<file path="src/rtl/ebc_arb_pkg.sv">
// Shared types and helpers for the EBC readout arbiters.
//   arb_state_e    : arbiter FSM state (idle / grant outstanding)
//   ARB_MODE_*     : values of the runtime mode select
//   onehot2bin     : one-hot to binary index, up to ARB_MAX_W lines
package ebc_arb_pkg;

  typedef enum logic [0:0] {ARB_IDLE, ARB_GRANT} arb_state_e;

  localparam logic ARB_MODE_RR    = 1'b0;
  localparam logic ARB_MODE_FIXED = 1'b1;

  // Widest requester vector the helper supports; callers zero-extend.
  localparam int ARB_MAX_W  = 64;
  localparam int ARB_MAX_AW = 6;

  // OR of the indices of all set bits; exact for a one-hot or zero input.
  function automatic logic [ARB_MAX_AW-1:0] onehot2bin(input logic [ARB_MAX_W-1:0] oh);
    logic [ARB_MAX_AW-1:0] b;
    b = '0;
    for (int i = 0; i < ARB_MAX_W; i++) begin
      if (oh[i]) b = b | ARB_MAX_AW'(i);
    end
    return b;
  endfunction

endpackage

</file>
<file path="src/rtl/rr_group_arbiter_hs_priority_arb.sv">
// Combinational lowest-index-first selector.
//   req : request vector
//   gnt : one-hot of the lowest set bit of req (zero when req is zero)
module Priority_arb #(
  parameter int WIDTH = 16
) (
  input  logic [WIDTH-1:0] req,
  output logic [WIDTH-1:0] gnt
);

  // Two's-complement trick: req & -req isolates the lowest set bit.
  assign gnt = req & (~req + 1'b1);

endmodule

</file>
<file path="src/rtl/rr_group_arbiter_hs.sv">
// Round-robin group arbiter with valid/ready grant handshake for EBC
// pixel-array readout (row or column axis).
//   clk_i, reset_i  : clock (rising edge), async active-high reset
//   enable_i        : arbitration enable; low clears everything next cycle
//   mode_i          : 0 = round-robin group scan, 1 = fixed priority
//   req_i           : level requests, one bit per line
//   gnt_ready_i     : downstream accepts the current grant
//   gnt_valid_o     : grant valid
//   gnt_o, add_o    : one-hot grant and its binary index (zero when invalid)
//   grp_release_o   : one-cycle pulse when a scan group is finished
//   grp_count_o     : grants accepted in the current group (saturating)
module rr_group_arbiter_hs
  import ebc_arb_pkg::*;
#(
  parameter int WIDTH  = 16,
  parameter int ADDR_W = $clog2(WIDTH)
) (
  input  logic              clk_i,
  input  logic              reset_i,
  input  logic              enable_i,
  input  logic              mode_i,
  input  logic [WIDTH-1:0]  req_i,
  input  logic              gnt_ready_i,
  output logic              gnt_valid_o,
  output logic [WIDTH-1:0]  gnt_o,
  output logic [ADDR_W-1:0] add_o,
  output logic              grp_release_o,
  output logic [ADDR_W:0]   grp_count_o
);

  localparam logic [WIDTH-1:0] ALL_ONES = '1;
  localparam logic [ADDR_W:0]  CNT_MAX  = (ADDR_W+1)'(WIDTH);

  arb_state_e        state, state_nxt;
  logic [WIDTH-1:0]  mask_q, mask_nxt;
  logic              mode_q, mode_nxt;
  logic [WIDTH-1:0]  mreq, pick, rr_mask;
  logic [WIDTH-1:0]  gnt_nxt;
  logic [ADDR_W-1:0] add_nxt, pick_add;
  logic              valid_nxt, release_nxt;
  logic [ADDR_W:0]   count_nxt;

  // Scan window after accepting add_o; widened so add_o=WIDTH-1 shifts
  // everything out instead of wrapping back to bit 0.
  assign rr_mask = ALL_ONES << ({1'b0, add_o} + 1'b1);

  // In GRANT the selector only matters on an accept, so the just-accepted
  // line is always excluded there.
  always_comb begin
    mreq = req_i & mask_q;
    if (state == ARB_GRANT) begin
      if (mode_q == ARB_MODE_FIXED) mreq = req_i & ~gnt_o;
      else                          mreq = req_i & rr_mask & ~gnt_o;
    end
  end

  Priority_arb #(.WIDTH(WIDTH)) u_prio (
    .req (mreq),
    .gnt (pick)
  );

  assign pick_add = ADDR_W'(onehot2bin(ARB_MAX_W'(pick)));

  always_comb begin
    state_nxt   = state;
    mask_nxt    = mask_q;
    mode_nxt    = mode_q;
    gnt_nxt     = gnt_o;
    add_nxt     = add_o;
    valid_nxt   = gnt_valid_o;
    release_nxt = 1'b0;
    count_nxt   = grp_count_o;
    if (!enable_i) begin
      // Abort: silent clear, no release pulse.
      state_nxt = ARB_IDLE;
      mask_nxt  = ALL_ONES;
      gnt_nxt   = '0;
      add_nxt   = '0;
      valid_nxt = 1'b0;
      count_nxt = '0;
    end else begin
      unique case (state)
        ARB_IDLE: begin
          // Count stays visible through the release pulse, cleared after it.
          if (grp_release_o) count_nxt = '0;
          if (mask_q == ALL_ONES) mode_nxt = mode_i;
          if (|mreq) begin
            gnt_nxt   = pick;
            add_nxt   = pick_add;
            valid_nxt = 1'b1;
            state_nxt = ARB_GRANT;
          end else if (mask_q != ALL_ONES) begin
            release_nxt = 1'b1;
            mask_nxt    = ALL_ONES;
            count_nxt   = '0;
          end
        end
        ARB_GRANT: begin
          if (gnt_ready_i) begin
            if (grp_count_o < CNT_MAX) count_nxt = grp_count_o + 1'b1;
            if (|mreq) begin
              gnt_nxt  = pick;
              add_nxt  = pick_add;
              mask_nxt = (mode_q == ARB_MODE_FIXED) ? ALL_ONES : rr_mask;
            end else begin
              gnt_nxt     = '0;
              add_nxt     = '0;
              valid_nxt   = 1'b0;
              release_nxt = 1'b1;
              mask_nxt    = ALL_ONES;
              state_nxt   = ARB_IDLE;
            end
          end
        end
        default: state_nxt = ARB_IDLE;
      endcase
    end
  end

  always_ff @(posedge clk_i or posedge reset_i) begin
    if (reset_i) begin
      state         <= ARB_IDLE;
      mask_q        <= ALL_ONES;
      mode_q        <= ARB_MODE_RR;
      gnt_o         <= '0;
      add_o         <= '0;
      gnt_valid_o   <= 1'b0;
      grp_release_o <= 1'b0;
      grp_count_o   <= '0;
    end else begin
      state         <= state_nxt;
      mask_q        <= mask_nxt;
      mode_q        <= mode_nxt;
      gnt_o         <= gnt_nxt;
      add_o         <= add_nxt;
      gnt_valid_o   <= valid_nxt;
      grp_release_o <= release_nxt;
      grp_count_o   <= count_nxt;
    end
  end

endmodule

</file>
<file path="config.mk">
export PLATFORM = asap7
export DESIGN_NAME = rr_group_arbiter_hs
export DESIGN_NICKNAME = d
export VERILOG_FILES = /design/src/rtl/ebc_arb_pkg.sv /design/src/rtl/rr_group_arbiter_hs_priority_arb.sv /design/src/rtl/rr_group_arbiter_hs.sv
export SDC_FILE = /design/constraint.sdc
export NUM_CORES = 1
export LEC_CHECK = 0
export ABC_CLOCK_PERIOD_IN_PS = 251
export BUFFER_PORTS_ARGS = -buffer_cell BUFx2_ASAP7_75t_R
export CAP_MARGIN = 0
export CORE_ASPECT_RATIO = 2
export CORE_MARGIN = 3
export CORE_UTILIZATION = 53
export CORNER = BC
export DETAILED_ROUTE_END_ITERATION = 8
export GPL_TIMING_DRIVEN = 0
export MAX_ROUTING_LAYER = M5
export PLACE_DENSITY = 0.77
export SLEW_MARGIN = 25
export SYNTH_ARGS = -nofsm -noshare
export SYNTH_HDL_FRONTEND = slang
export SYNTH_SLANG_ARGS = --single-unit
</file>
<file path="constraint.sdc">
# times in ps, capacitances in fF
create_clock -name clk_i -period 251 [get_ports clk_i]
set_input_delay 12.55 -clock clk_i [delete_from_list [all_inputs] [get_ports clk_i]]
set_output_delay 12.55 -clock clk_i [all_outputs]
set_load 2 [all_outputs]
</file>
; Word level (Yosys, flattened, before mapping)
; Cells that the tools add are included.
[totals]
register_bits = 45
input_bits = 21
wordCells = 91
out_inout_bits = 27
[op_classes]
eq_ne = 8
reduce_logical = 6
mux = 56
order_cmp = 1
n_shift = 1
bitwise_logic = 8
addsub = 3
[ops]
columns = cell, count
row1 = 2-to-1 mux 16 bit, 12
row2 = AND 16 bit, 5
row3 = one-hot mux 16 bit (2 select lines), 2
row4 = 2-to-1 mux 4 bit, 12
row5 = inverter 16 bit, 2
row6 = 2-to-1 mux 5 bit, 6
row7 = adder 16 x 1 -> 16 bit (second input constant), 1
row8 = == test 16 bit (second input constant), 1
row9 = inequality test 16 bit (second input constant), 1
row10 = OR reduction 16 bit, 1
row11 = << shifter 16 x 5 -> 16 bit (first input constant), 1
row12 = inequality test 3 bit (second input constant), 5
row13 = 2-to-1 mux 1 bit, 13
row14 = 2-to-1 mux 3 bit, 4
row15 = one-hot mux 5 bit (2 select lines), 1
row16 = AND reduction 3 bit, 3
row17 = one-hot mux 4 bit (2 select lines), 1
row18 = one-hot mux 1 bit (2 select lines), 3
row19 = adder 4 x 1 -> 5 bit (second input constant), 1
row20 = adder 5 x 1 -> 5 bit (second input constant), 1
row21 = < comparator 5 bit (second input constant), 1
row22 = 2-to-1 mux 2 bit, 2
row23 = AND reduction 2 bit, 2
row24 = inequality test 3 x 2 -> 1 bit (second input constant), 1
row25 = inverter 1 bit, 1

; Depth between registers and ports, before layout
; Gate-level depths: netlist (run 1).
[depth]
ltp_word = 28
depth_mapped = 12
depth_no_buf = 8

; Hierarchy
; From an unflattened synthesis (run 1), not the netlist that was laid out.
[hier_totals]
hier_cells = 330
hier_area_um2 = 44.513
[by_module_without_submodules]
columns = module, n_inst, cells_per_inst, seq_area_each_um2, area_per_inst_um2
row1 = rr_group_arbiter_hs, 1, 293, 16.680, 41.014
row2 = Priority_arb, 1, 37, 0.000, 3.499

; Worst setup path after synthesis (run 1)
; No wires, ideal clock.
[synth_timing]
path_type = register to register
start = register add_o[2]
end = register mask_q[1]
path_buffers = 3
path_stages_with_launch = 11
setup_ps = 15.3
slack_ps = -30.7
synth_period_minus_slack_ps = 281.7
required_ps = 235.7
arrival_time_ps = 266.3
cell_sequence = DFFASRHQNx1 BUFx6f OR3x1 OA211x2 AO211x2 OR4x1 OR3x1 OA211x2 BUFx6f BUFx12f AOI22x1
[synth_between]
elab_chain_len = 11
word_cells_on_any_way = 14
classes_between = add/sub (1) / eq/ne (1) / shift (1) / mux (7) / bitwise (2) / reduce/logical (2)
[synth_lines]
columns = item, line_no
row1 = start: declaration, rr_group_arbiter_hs.sv:26  ; output logic [ADDR_W-1:0] add_o,
row2 = start signal: assignment, rr_group_arbiter_hs.sv:135  ; add_o <= add_nxt;
row3 = adder 4 x 1 -> 5 bit *, rr_group_arbiter_hs.sv:45  ; assign rr_mask = ALL_ONES << ({1'b0, add_o} + 1'b1);
row4 = << shifter 16 x 5 -> 16 bit *, rr_group_arbiter_hs.sv:45
row5 = AND 16 bit (2 in a row), rr_group_arbiter_hs.sv:53  ; else mreq = req_i & rr_mask & ~gnt_o;
row6 = 2-to-1 mux 16 bit, rr_group_arbiter_hs.sv:52  ; if (mode_q == ARB_MODE_FIXED) mreq = req_i & ~gnt_o;
row7 = 2-to-1 mux 16 bit, rr_group_arbiter_hs.sv:51  ; if (state == ARB_GRANT) begin
row8 = OR reduction 16 bit, "rr_group_arbiter_hs.sv:87, rr_group_arbiter_hs.sv:101"
row9 = 2-to-1 mux 16 bit, rr_group_arbiter_hs.sv:101  ; if (|mreq) begin
row10 = 2-to-1 mux 16 bit, rr_group_arbiter_hs.sv:99  ; if (gnt_ready_i) begin
row11 = one-hot mux 16 bit (2 select lines), rr_group_arbiter_hs.sv:82  ; unique case (state)
row12 = 2-to-1 mux 16 bit, rr_group_arbiter_hs.sv:73  ; if (!enable_i) begin
row13 = end signal: assignment, rr_group_arbiter_hs.sv:132  ; mask_q <= mask_nxt;
row14 = end: declaration, rr_group_arbiter_hs.sv:35  ; logic [WIDTH-1:0] mask_q, mask_nxt;
; Mark *: on every way between the ends. The rest lies on a longest branch, timed or not. The select of a mux whose other input is x is not followed.
; A chain may end at the register's enable or synchronous reset.

; Worst setup path after layout (run 1)
[layout_timing]
start = register state
end = register mask_q[8]
[layout_between]
elab_chain_len = 6
word_cells_on_any_way = 11
classes_between = eq/ne (3) / mux (5) / bitwise (1) / reduce/logical (2)
[layout_lines]
columns = item, line_no
row1 = start: declaration, rr_group_arbiter_hs.sv:34  ; arb_state_e state, state_nxt;
row2 = start signal: assignment, rr_group_arbiter_hs.sv:131  ; state <= state_nxt;
row3 = 2-to-1 mux 16 bit, rr_group_arbiter_hs.sv:51
row4 = OR reduction 16 bit, "rr_group_arbiter_hs.sv:87, rr_group_arbiter_hs.sv:101"
row5 = 2-to-1 mux 16 bit, rr_group_arbiter_hs.sv:101
row6 = 2-to-1 mux 16 bit, rr_group_arbiter_hs.sv:99
row7 = one-hot mux 16 bit (2 select lines), rr_group_arbiter_hs.sv:82
row8 = 2-to-1 mux 16 bit, rr_group_arbiter_hs.sv:73
; Several ways; a longest one is shown, not always the timed one. The select of a mux whose other input is x is not followed.

==> results of run 1 <==
[registers in the layout, indices dropped and copies added, names as in the netlist]
signal and count:
gnt_o 16, mask_q 15, grp_count_o 5, add_o 4
gnt_valid_o 1, grp_release_o 1, mode_q 1, state 1
[layer usage]
layer  wire length [µm]  up-vias  global-route usage [%]
M5                   84        0                    2.77
M7                    0        -                       -
M2                  393     2331                    10.9
M4                  145       67                    2.28
M3                  828      325                    16.4
M1                    -     1466                       -
M6                    0        0                       -
[logic make-up (layout without fill, tap and decap cells)]
logic type / count (synthesis) / in the layout / share of synthesized area (%)
AO/OA/AOI/OAI: 109 / 109 / 26.9
buffers and inverters: 72 / 162 / 11.2
flip-flops: 44 / 44 / 35.1
other: 1 / 44 / 0.0920
AND/OR/NAND/NOR: 126 / 126 / 26.8
[cell usage in the layout (no fill, tap or decap), types with 2 or more instances in the layout]
cell                     Yosys  final
AND4x1_ASAP7_75t_R           8      8
AND5x2_ASAP7_75t_R           2      3
OR3x1_ASAP7_75t_R           13     12
OA21x2_ASAP7_75t_R          19     19
AOI211x1_ASAP7_75t_R         2      2
BUFx3_ASAP7_75t_R            4     25
BUFx8_ASAP7_75t_R            0      2
OA31x2_ASAP7_75t_R           2      2
OAI22x1_ASAP7_75t_R          2      2
OAI21x1_ASAP7_75t_R         13     13
NOR3x1_ASAP7_75t_R           4      4
AND2x2_ASAP7_75t_R          11     10
DFFASRHQNx1_ASAP7_75t_R     44     44
INVx2_ASAP7_75t_R            1      2
INVx1_ASAP7_75t_R           48     47
AOI21x1_ASAP7_75t_R         11     11
AO22x2_ASAP7_75t_R           0      2
BUFx12f_ASAP7_75t_R          5      6
NAND2x2_ASAP7_75t_R          1      3
AOI22x1_ASAP7_75t_R         11     11
AND3x1_ASAP7_75t_R          23     22
AND5x1_ASAP7_75t_R           7      6
BUFx4f_ASAP7_75t_R           0      4
BUFx2_ASAP7_75t_R            6     59
BUFx6f_ASAP7_75t_R           6      9
AND2x4_ASAP7_75t_R           1      2
OR5x1_ASAP7_75t_R            2      2
OR2x2_ASAP7_75t_R            6      6
BUFx4_ASAP7_75t_R            0      5
OR4x1_ASAP7_75t_R           11     11
NAND2x1_ASAP7_75t_R         22     20
AO21x1_ASAP7_75t_R          27     27
AO22x1_ASAP7_75t_R           6      4
NOR2x1_ASAP7_75t_R          11     11
TIEHIx1_ASAP7_75t_R          1     44
NAND3x1_ASAP7_75t_R          2      2
AND3x4_ASAP7_75t_R           0      2
OA211x2_ASAP7_75t_R         10     10
[metrics by stage]
stage,utilization (%),setup slack [ps],power (mW),TNS [ps],cells
after floorplan,-,-29.9,0.364,-575,395
after global placement,64.9,-50.3,0.400,-1340,538
after detailed placement,65.0,-51.6,0.401,-1427,538
after CTS,70.4,-36.1,0.587,-1040,578
after global routing,70.7,-42.7,0.606,-1443,581
final,70.7,-39.9,0.592,-1243,581
[timing repair]
item / in CTS / in global routing
pin swaps: 22 / 3
endpoints found under the setup margin: 43 / 42
hold buffers: 5 / 1
resized for setup: 20 / 2
hold endpoints to repair: 5 / 4
cloned: 4 / 1
setup buffers: 25 / 1
[cell type report]
class | instances | area (µm²)
multi-input cells | 235 | 26.1
fillers | 483 | 25.2
flip-flops and latches | 44 | 16.7
repair buffers | 84 | 6.98
plain buffers | 20 | 3.09
well taps | 96 | 2.80
inverters | 51 | 2.39
tie cells | 44 | 1.92
clock buffers | 7 | 0.860
[worst register-to-register path, delay by kind of cell (launching register included)]
kind                   cells  stage delay [ps]
AO/OA/AOI/OAI              3               71
buffers and inverters      4               81
flip-flops                 1               45
AND/OR/NAND/NOR            3               82
[power breakdown]
part	leakage [nW]	switching [mW]	internal, mW	total (mW)
combinational	30.0	0.125	0.100	0.225
clock	0.685	0.0847	0.0837	0.168
sequential	4.94	0.00631	0.192	0.198
total	35.6	0.216	0.376	0.592
[final timing paths]
path | to | cells past startpoint
max in group asynchronous | mask_q[11] | 3
min in group asynchronous | gnt_o[14] | 3
max | mask_q[8] | 10
max reg2reg | mask_q[8] | 10
min reg2reg | gnt_o[8] | 1
min | gnt_o[12] | 4
==> flow_summary.rst, run 1 <==
.. list-table::
   :header-rows: 1

   * - Metric
     - Value
   * - Run status
     - complete, but fails checks
   * - Violated checks
     - negative setup slack
   * - Detailed placer's ending HPWL
     - 1060 µm
   * - Maximum number of pins on one net before global-route repair
     - 45
   * - Static leakage
     - around 36 nW
   * - Cell with the most instances after synthesis
     - INVx1_ASAP7_75t_R
   * - Wire length per cell
     - between 2 and 2.5 µm
   * - CP required
     - approximately 280 ps
   * - Final critical delay including setup and external delays
     - about 290 ps
   * - Post-synthesis area per instance
     - approximately 0.14 µm²
   * - Global router's overall resource usage
     - 8.81%
   * - Start point of the worst hold path
     - req_i[12]
   * - Number of I/O port buffers
     - 47
   * - Maximum number of buffers from clock root to sink
     - 2
   * - Launching point of the worst reg2reg path
     - state
   * - Fraction of synthesized cell area taken by the top area cell type
     - between 30% and 40%
   * - Post-Route Hold Slack
     - approximately 2.6 ps
   * - Final count of pins violating max slew
     - 0
   * - Fin nets
     - 506
   * - Cells along the critical path
     - BUFx12, BUFx12f, BUFx12f, OR4x1, AO21x2, OR4x1, OR3x1, OA211x2, BUFx4f, AOI21x1
   * - Count of max-cap constraint violations
     - 0
   * - Final critical-path share of the clock period
     - 116%
   * - Cell class contributing the biggest share of worst-path delay
     - simple AND/OR/NAND/NOR gates
   * - Die X-Extent
     - around 13 µm
   * - Hold violation count in the final report
     - 0
   * - Fraction of layout instances using a drive strength above 1
     - roughly 37%
   * - Clk Latency, worst-skew pair
     - 44 ps
   * - Highest ir drop seen on vdd
     - about 3.4 mV
   * - Transition time at the pin with the least slew margin
     - about 190 ps
   * - Number of violations reported at the end of detailed-routing iteration 0
     - 84
   * - Congestion Overflow GR
     - 0
   * - Clock sink count
     - between 40 and 50
   * - Setup slack after layout
     - -39.9 ps
   * - Router iterations before antenna repair
     - 4
   * - Startpoint-to-endpoint class of the critical path
     - flip-flop to flip-flop
   * - Maximum net fanout on the critical path
     - 7
   * - Worst relative slew slack
     - 42.0%
   * - Most frequent cells after synthesis
     - 48 x INVx1_ASAP7_75t_R, 44 x DFFASRHQNx1_ASAP7_75t_R, 27 x AO21x1_ASAP7_75t_R
   * - Vertical die dimension
     - ~19 µm
   * - Final standard cell area without fillers
     - approximately 60 µm²
   * - Path type of the worst min-delay path
     - input port to flip-flop
   * - Total placed instance area
     - roughly 56 µm²
   * - Asr flop ratio synth
     - between 90% and 100%
   * - RePlAce Congestion
     - 0.628
   * - Buffer type at the clock tree root
     - BUFx4_ASAP7_75t_R
   * - Drt drc
     - 0
   * - Area inside the core boundary
     - 86.1 µm²
   * - TritonCTS clock tree
     - done
   * - Post-DRT Antenna Nets
     - 0
   * - PwrDens
     - 9730 mW/mm²
   * - DR vias/cell
     - 7.21
   * - Worst reg2reg setup slack
     - -40 ps
   * - Launch point of the worst path
     - state
   * - Slowest Stage Delay on Critical Path
     - around 45 ps
   * - Setup clock skew after layout
     - 3.51 ps
   * - Top achievable clock speed
     - 3440 MHz
   * - WP data arrival
     - 321 ps
   * - Slowest cell on the critical path
     - DFFASRHQNx1_ASAP7_75t_R
   * - Critical path buffer and inverter count
     - 4
   * - CTS Buf Count
     - 5
   * - Antenna Cells
     - 0
   * - Post-Syn Area
     - around 48 µm²
   * - Via count
     - around 4200
   * - Unrepaired setup endpoints after global routing
     - true
   * - Most area-consuming cells after synthesis
     - DFFASRHQNx1_ASAP7_75t_R 35%, AO21x1_ASAP7_75t_R 5.0%, INVx1_ASAP7_75t_R 4.4%
   * - Ports
     - between 40 and 50
   * - H-tree levels
     - 2
   * - Setup violations, final
     - 42
   * - Synth Instances
     - between 300 and 400
   * - Number of storage elements in the synthesis netlist
     - 44
   * - Post-synth top flop
     - DFFASRHQNx1_ASAP7_75t_R
   * - Sequential share of the synthesized area
     - a little over a third
   * - Vias in the first global route
     - just under 4000
   * - Crit path launch type
     - flip-flop
   * - First-pass GRT wire length
     - 2130 µm
   * - Total die area
     - 246 µm²
   * - Endpoint kind of the worst setup timing path
     - flip-flop
   * - Area delta synth->final
     - 28.0%
   * - Row cnt
     - 48
   * - Cell type with the largest total area after synthesis
     - DFFASRHQNx1_ASAP7_75t_R
   * - Number of library cell types mapped by synthesis
     - 43
   * - Count of synthesis-stage warnings from yosys
     - 1
   * - Initial core utilization
     - between 50% and 60%
   * - Total wire length after detailed routing
     - between 1000 and 1500 µm
   * - Clock transition at path regs
     - 19 ps
No activity file was read; power rests on OpenSTA's default activity.
==> inputs of run 2 (changes only) <==
PLACE_DENSITY = 0.84   (was 0.77)
SLEW_MARGIN = 20   (was 25)
==> run 2 against run 1 <==
The flow still finishes with violations (negative setup slack); die area stayed put; clock power is 26% higher; first-iteration DRC count is 93% higher; clock skew is 0.058 ps higher.
==> flow_summary.rst, run 2 (synthesis results as in run 1) <==
.. list-table::
   :header-rows: 1

   * - Metric
     - Value
   * - Maximum number of buffers from clock root to sink
     - 2 (unchanged)
   * - Static leakage
     - 35.2 nW (-1.0%)
   * - Vias in the first global route
     - 3877 (-0.26%)
   * - Worst relative slew slack
     - 44.3% (+2.3 points)
   * - Final critical-path share of the clock period
     - 117% (+1.2 points)
   * - Buffer type at the clock tree root
     - BUFx4_ASAP7_75t_R
   * - Commonest non-fill, non-tap cells in the layout
     - 59 x BUFx2_ASAP7_75t_R, 47 x INVx1_ASAP7_75t_R, 44 x DFFASRHQNx1_ASAP7_75t_R, 44 x TIEHIx1_ASAP7_75t_R, 26 x AO21x1_ASAP7_75t_R
   * - Fin nets
     - 502 (-0.79%)
   * - Sequential cell fraction of total power
     - 31.4% (-2.1 points)
   * - Final critical delay including setup and external delays
     - 294 ps (+3.07 ps)
   * - H-tree levels
     - 2 (unchanged)
   * - Hold violation count in the final report
     - 0 (unchanged)
   * - Number of violations reported at the end of detailed-routing iteration 0
     - 162 (+93%)
   * - WP data arrival
     - 324 ps (+3 ps)
   * - Die X-Extent
     - 12.7 µm (unchanged)
   * - Violated checks
     - negative setup slack
   * - First-pass GRT wire length
     - 2110 µm (-0.75%)
   * - Area delta synth->final
     - 27.2%
   * - Initial core utilization
     - 55.2% (unchanged)
   * - Clock transition at path regs
     - 21 ps (+2 ps)
   * - Clk Latency, worst-skew pair
     - 45 ps (about the same)
   * - Launching point of the worst reg2reg path
     - state
   * - Power share of the combinational group
     - 34.9% (-3.2 points)
   * - Highest ir drop seen on vdd
     - 3.61 mV (+5.4%)
   * - Post-DRT Antenna Nets
     - 0 (unchanged)
   * - CP required
     - 281 ps (about the same)
   * - Setup slack after layout
     - -43.0 ps (-3.07 ps)
   * - Drt drc
     - 0 (unchanged)
   * - Startpoint-to-endpoint class of the critical path
     - flip-flop to flip-flop
   * - Run status
     - complete, but fails checks
   * - Setup violations, final
     - 43 (+2.4%)
   * - Sum of M3 wire segment lengths after detailed routing
     - 797 µm (-3.7%)
   * - Area inside the core boundary
     - 86.1 µm² (unchanged)
   * - Endpoint kind of the worst setup timing path
     - flip-flop
   * - CTS Buf Count
     - 5 (unchanged)
   * - Ports
     - 48 (unchanged)
   * - Congestion Overflow GR
     - 0 (unchanged)
   * - Count of max-cap constraint violations
     - 0 (unchanged)
   * - Detailed placer's ending HPWL
     - 1050 µm (-1.5%)
   * - Global router's overall resource usage
     - 8.81% (about the same)
   * - Wire length per cell
     - 2.48 µm (-0.52%)
   * - Biggest registers after layout
     - gnt_o x16, mask_q x15, grp_count_o x5
   * - Setup clock skew after layout
     - 3.57 ps (+0.0584 ps)
   * - Proportion of total power due to net switching
     - 35.3% (-1.2 points)
   * - Launch point of the worst path
     - state
   * - Clock sink count
     - 44 (unchanged)
   * - Number of cells in the design after placement
     - 538 (unchanged)
   * - M2 layer wirelength in the final routing
     - 385 µm (-2.0%)
   * - Maximum number of pins on one net before global-route repair
     - 45 (unchanged)
   * - Clock power share
     - 33.6% (+5.2 points)
   * - Fraction of layout instances using a drive strength above 1
     - 36.1% (-1.0 points)
   * - Top achievable clock speed
     - 3400 MHz (-1.0%)
   * - Fin util
     - 70.3% (-0.42 points)
   * - Total placed instance area
     - 55.9 µm² (unchanged)
   * - Internal
     - 0.408 mW (+8.6%)
   * - RePlAce Congestion
     - 0.626 (-0.40%)
   * - Pre-CTS worst setup slack
     - -53.2 ps (-1.57 ps)
   * - Transition time at the pin with the least slew margin
     - 178 ps (-7.27 ps)
   * - Final standard cell area without fillers
     - 60.5 µm² (-0.60%)
   * - Path type of the worst min-delay path
     - input port to flip-flop
   * - Start point of the worst hold path
     - req_i[12]
   * - Total die area
     - 246 µm² (unchanged)
   * - PwrDens
     - 10400 mW/mm² (+7.1%)
   * - Vertical die dimension
     - 19.4 µm (unchanged)
   * - Flip-flop count of the largest register after layout
     - 16 (unchanged)
   * - Switching power
     - 0.223 mW (+2.9%)
   * - Final count of pins violating max slew
     - 0 (unchanged)
   * - Via count
     - 4208 (+0.45%)
   * - Number of I/O port buffers
     - 47 (unchanged)
   * - Row cnt
     - 48 (unchanged)
   * - Crit path launch type
     - flip-flop
   * - Router iterations before antenna repair
     - 4 (unchanged)
   * - Unrepaired setup endpoints after global routing
     - true
   * - Most common cell after layout, fill and taps aside
     - BUFx2_ASAP7_75t_R
   * - Register with the highest flop count
     - gnt_o
   * - Antenna Cells
     - 0 (unchanged)
   * - Power consumption
     - 0.630 mW (+6.5%)
   * - Total wire length after detailed routing
     - 1440 µm (-1.0%)
   * - M4 routed wirelength
     - 145 µm (unchanged)
   * - Maximum net fanout on the critical path
     - 6 (-1)
   * - TritonCTS clock tree
     - done
   * - Final instance count without filler cells
     - 578 (-0.52%)
   * - DR vias/cell
     - 7.28 (+0.97%)
==> run 2: cell count changes in the layout (fill, tap and decap cells not counted), sizes merged <==
cell  previous run  this run
BUF            111       108
==> run 2: critical path: stages (launching register included) <==
cell and delay [ps]:
DFFASRHQNx1_ASAP7_75t_R 45, BUFx12_ASAP7_75t_R 23, BUFx12f_ASAP7_75t_R 16, BUFx3_ASAP7_75t_R 16, AND3x4_ASAP7_75t_R 22, AOI21x1_ASAP7_75t_R 14, AND5x2_ASAP7_75t_R 39, NAND3x2_ASAP7_75t_R 11
OR3x1_ASAP7_75t_R 21, OA211x2_ASAP7_75t_R 35, BUFx12f_ASAP7_75t_R 18, AOI22x1_ASAP7_75t_R 12
==> run 2: power groups by stage <==
stage               clock, mW  sequential [mW]  combinational [mW]
floorplan                   0            0.204               0.160
global placement            0            0.205               0.195
detailed placement          0            0.205               0.196
CTS                     0.209            0.198               0.213
global route            0.216            0.198               0.226
finish                  0.212            0.198               0.220
==> run 2: path summary, 6_finish.rpt <==
check / cells after the start / to / slack [ps]
max: 11 / mask_q[3] / -43
min reg2reg: 1 / gnt_o[6] / 41
min in group asynchronous: 3 / gnt_o[14] / 7
max in group asynchronous: 3 / mask_q[10] / 161
max reg2reg: 11 / mask_q[3] / -43
min: 4 / gnt_o[12] / 3
==> run 2: layout make-up <==
| cell class | count | area [µm²] |
|---|---|---|
| repair buffers | 80 | 6.58 |
| multi-input cells | 235 | 25.9 |
| plain buffers | 20 | 3.09 |
| flip-flops and latches | 44 | 16.7 |
| inverters | 51 | 2.39 |
| well taps | 96 | 2.80 |
| fillers | 462 | 25.6 |
| tie cells | 44 | 1.92 |
| clock buffers | 8 | 1.15 |
==> run 2: metal layers <==
layer,GRT usage (%),vias up,share of wire [%]
M3,16.1,383,56
M2,11.0,2283,27
M6,-,0,0
M4,2.11,83,10
M7,-,-,0
M5,3.13,0,7.5
M1,-,1459,-
==> run 2: through the flow <==
| stage | hold slack [ps] | setup TNS [ps] |
|---|---|---|
| after global placement | 39.9 | -1379 |
| after global routing | 3.70 | -1674 |
| after CTS | 0.509 | -1094 |
| final | 3.05 | -1479 |
| after floorplan | 22.8 | -575 |
| after detailed placement | 40.1 | -1505 |
==> run 2: timing repair <==
| action | 4_1_cts | 5_1_grt |
|---|---|---|
| cloned | 1 | 0 |
| endpoints found under the hold margin | 5 | 7 |
| hold buffers | 5 | 1 |
| pin swaps | 19 | 7 |
| setup buffers | 21 | 5 |
| setup endpoints to repair | 43 | 43 |
| resized for setup | 12 | 1 |
==> inputs of run 3 (changes only) <==
RECOVER_POWER = 25   (was unset)
==> run 3 against run 2 <==
Sequential power barely moved; combinational power barely moved; clock skew stayed put; first-iteration DRC count unchanged; die area unchanged; worst setup slack did not move; the run ends with max-capacitance violations, max-slew violations, negative setup slack unresolved; sequential share of layout area about the same.
==> flow_summary.rst, run 3 (synthesis results as in run 1) <==
.. list-table::
   :header-rows: 1

   * - Metric
     - Value
   * - Run status
     - complete, but fails checks
   * - Violated checks
     - max-capacitance violations, max-slew violations, negative setup slack
   * - Setup slack after layout
     - -43.0 ps (unchanged)
   * - Static leakage
     - 35.2 nW (about the same)
   * - Total wire length after detailed routing
     - 1440 µm (unchanged)
   * - Setup violations, final
     - 43 (unchanged)
   * - Slowest Stage Delay on Critical Path
     - 45 ps (about the same)
   * - Congestion Overflow GR
     - 0 (unchanged)
   * - Hold violation count in the final report
     - 0 (unchanged)
   * - Initial core utilization
     - 55.2% (unchanged)
   * - CTS Buf Count
     - 5 (unchanged)
   * - Vertical die dimension
     - 19.4 µm (unchanged)
   * - Clock sink count
     - 44 (unchanged)
   * - Vias in the first global route
     - 3877 (unchanged)
   * - Total placed instance area
     - 55.9 µm² (unchanged)
   * - Commonest non-fill, non-tap cells in the layout
     - 59 x BUFx2_ASAP7_75t_R, 48 x INVx1_ASAP7_75t_R, 44 x DFFASRHQNx1_ASAP7_75t_R, 44 x TIEHIx1_ASAP7_75t_R, 26 x AO21x1_ASAP7_75t_R
   * - Path type of the worst min-delay path
     - input port to flip-flop
   * - First-pass GRT wire length
     - 2110 µm (unchanged)
   * - Router iterations before antenna repair
     - 4 (unchanged)
   * - PwrDens
     - 10400 mW/mm² (about the same)
   * - Slowest cell on the critical path
     - DFFASRHQNx1_ASAP7_75t_R
   * - Row cnt
     - 48 (unchanged)
   * - Maximum number of pins on one net before global-route repair
     - 45 (unchanged)
   * - Count of max-cap constraint violations
     - 1 (+1)
   * - Clk Latency, worst-skew pair
     - 45 ps (about the same)
   * - Die X-Extent
     - 12.7 µm (unchanged)
   * - Antenna Cells
     - 0 (unchanged)
   * - Number of I/O port buffers
     - 47 (unchanged)
   * - Final standard cell area without fillers
     - 60.5 µm² (about the same)
   * - Crit path launch type
     - flip-flop
   * - Setup clock skew after layout
     - 3.57 ps (unchanged)
   * - Register with the highest flop count
     - gnt_o
   * - FILL cells
     - 463 (+0.22%)
   * - Via count
     - 4208 (unchanged)
   * - Highest ir drop seen on vdd
     - 3.61 mV (about the same)
   * - Most common cell after layout, fill and taps aside
     - BUFx2_ASAP7_75t_R
   * - Transition time at the pin with the least slew margin
     - 323 ps (+144 ps)
   * - Worst relative slew slack
     - -0.822% (-45 points)
   * - RePlAce Congestion
     - 0.626 (unchanged)
   * - Drt drc
     - 0 (unchanged)
   * - Unrepaired setup endpoints after global routing
     - true
   * - Global router's overall resource usage
     - 8.81% (unchanged)
   * - Buffer type at the clock tree root
     - BUFx4_ASAP7_75t_R
   * - Fraction of layout instances using a drive strength above 1
     - 35.9% (-0.21 points)
   * - Total die area
     - 246 µm² (unchanged)
   * - Area delta synth->final
     - 27.2% (about the same)
   * - Fin util
     - 70.3% (about the same)
   * - Biggest registers after layout
     - gnt_o x16, mask_q x15, grp_count_o x5
   * - Post-route setup TNS
     - -1479 ps (unchanged)
   * - H-tree levels
     - 2 (unchanged)
   * - Hold path cells
     - 4 (unchanged)
   * - DR vias/cell
     - 7.28 (unchanged)
   * - Wire length per cell
     - 2.48 µm (unchanged)
   * - Maximum net fanout on the critical path
     - 6 (unchanged)
   * - CP required
     - 281 ps (about the same)
   * - Clock transition at path regs
     - 21 ps (about the same)
   * - TritonCTS clock tree
     - done
   * - Cells along the critical path
     - BUFx12, BUFx12f, BUFx3, AND3x4, AOI21x1, AND5x2, NAND3x2, OR3x1, OA211x2, BUFx12f, AOI22x1
   * - Maximum number of buffers from clock root to sink
     - 2 (unchanged)
   * - Depth of the most critical reg-to-reg path
     - 11 (unchanged)
   * - Top achievable clock speed
     - 3400 MHz (unchanged)
   * - Power consumption
     - 0.630 mW (about the same)
   * - WP data arrival
     - 324 ps (about the same)
   * - Cell mode on critical path
     - BUFx12f_ASAP7_75t_R
   * - Final critical delay including setup and external delays
     - 294 ps (unchanged)
   * - Endpoint kind of the worst setup timing path
     - flip-flop
   * - Number of violations reported at the end of detailed-routing iteration 0
     - 162 (unchanged)
   * - Post-DRT Antenna Nets
     - 0 (unchanged)
   * - Fin nets
     - 502 (unchanged)
   * - Startpoint-to-endpoint class of the critical path
     - flip-flop to flip-flop
   * - Final critical-path share of the clock period
     - 117% (unchanged)
   * - Final count of pins violating max slew
     - 16 (+16)
   * - Area inside the core boundary
     - 86.1 µm² (unchanged)
   * - Flip-flop count of the largest register after layout
     - 16 (unchanged)
   * - Detailed placer's ending HPWL
     - 1050 µm (unchanged)
   * - Ports
     - 48 (unchanged)
## run 3: worst paths after layout
path / start / endpoint / slack, ps
setup / recovery: state / mask_q[3] / -43
hold reg to reg: gnt_o[6] / gnt_o[6] / 41
setup reg to reg: state / mask_q[3] / -43
hold / removal: req_i[12] / gnt_o[12] / 3
max in group asynchronous: reset_i / mask_q[10] / 81
min in group asynchronous: reset_i / gnt_o[14] / 49
## run 3: report_power, final
| part | total [mW] | internal [mW] | switching, mW |
|---|---|---|---|
| registers | 0.198 | 0.192 | 0.00632 |
| logic | 0.220 | 0.0967 | 0.123 |
| clock network | 0.212 | 0.119 | 0.0927 |
## run 3: layout make-up
| type | count | area, µm² | area share, % |
|---|---|---|---|
| Buffer | 20 | 3.09 | 5.11 |
| Clock buffer | 8 | 1.15 | 1.90 |
| Inverter | 51 | 2.38 | 3.93 |
| Multi-Input combinational cell | 235 | 25.9 | 42.8 |
| Sequential cell | 44 | 16.7 | 27.6 |
| Tap cell | 96 | 2.80 | 4.63 |
| Tie cell | 44 | 1.92 | 3.18 |
| Timing Repair Buffer | 80 | 6.58 | 10.9 |
## run 3: critical path, delay by kind of cell (launching register included)
family / cells / cell delay, ps
AOI/OAI and AO/OA: 3 / 60
buffers and inverters: 4 / 73
DFF: 1 / 45
and+or+nand+nor: 4 / 92
## run 3: routing by layer
layer	routed length [µm]	part of all wire [%]	track usage [%]	vias to the layer above
M1	-	-	-	1459
M2	385	27	11.0	2283
M3	797	56	16.1	383
M4	145	10	2.11	83
M5	107	7.5	3.13	0
M6	0	0	-	0
M7	0	0	-	-
## run 3: through the flow
step / instances / setup WS [ps] / hold WS (ps)
5_1_grt: 578 / -47.3 / 3.70
4_1_cts: 572 / -35.2 / 0.509
3_3_place_gp: 538 / -51.1 / 39.9
3_5_place_dp: 538 / -53.2 / 40.1
6_report: 578 / -43.0 / 3.05
2_1_floorplan: 395 / -29.9 / 22.8
## run 3: what timing repair did
item | 4_1_cts | 5_1_grt
resized for setup | 12 | 1
endpoints found under the hold margin | 5 | 7
hold buffers | 5 | 1
gates cloned | 1 | 0
setup buffers | 21 | 5
pin swaps | 19 | 7
setup endpoints to repair | 43 | 43
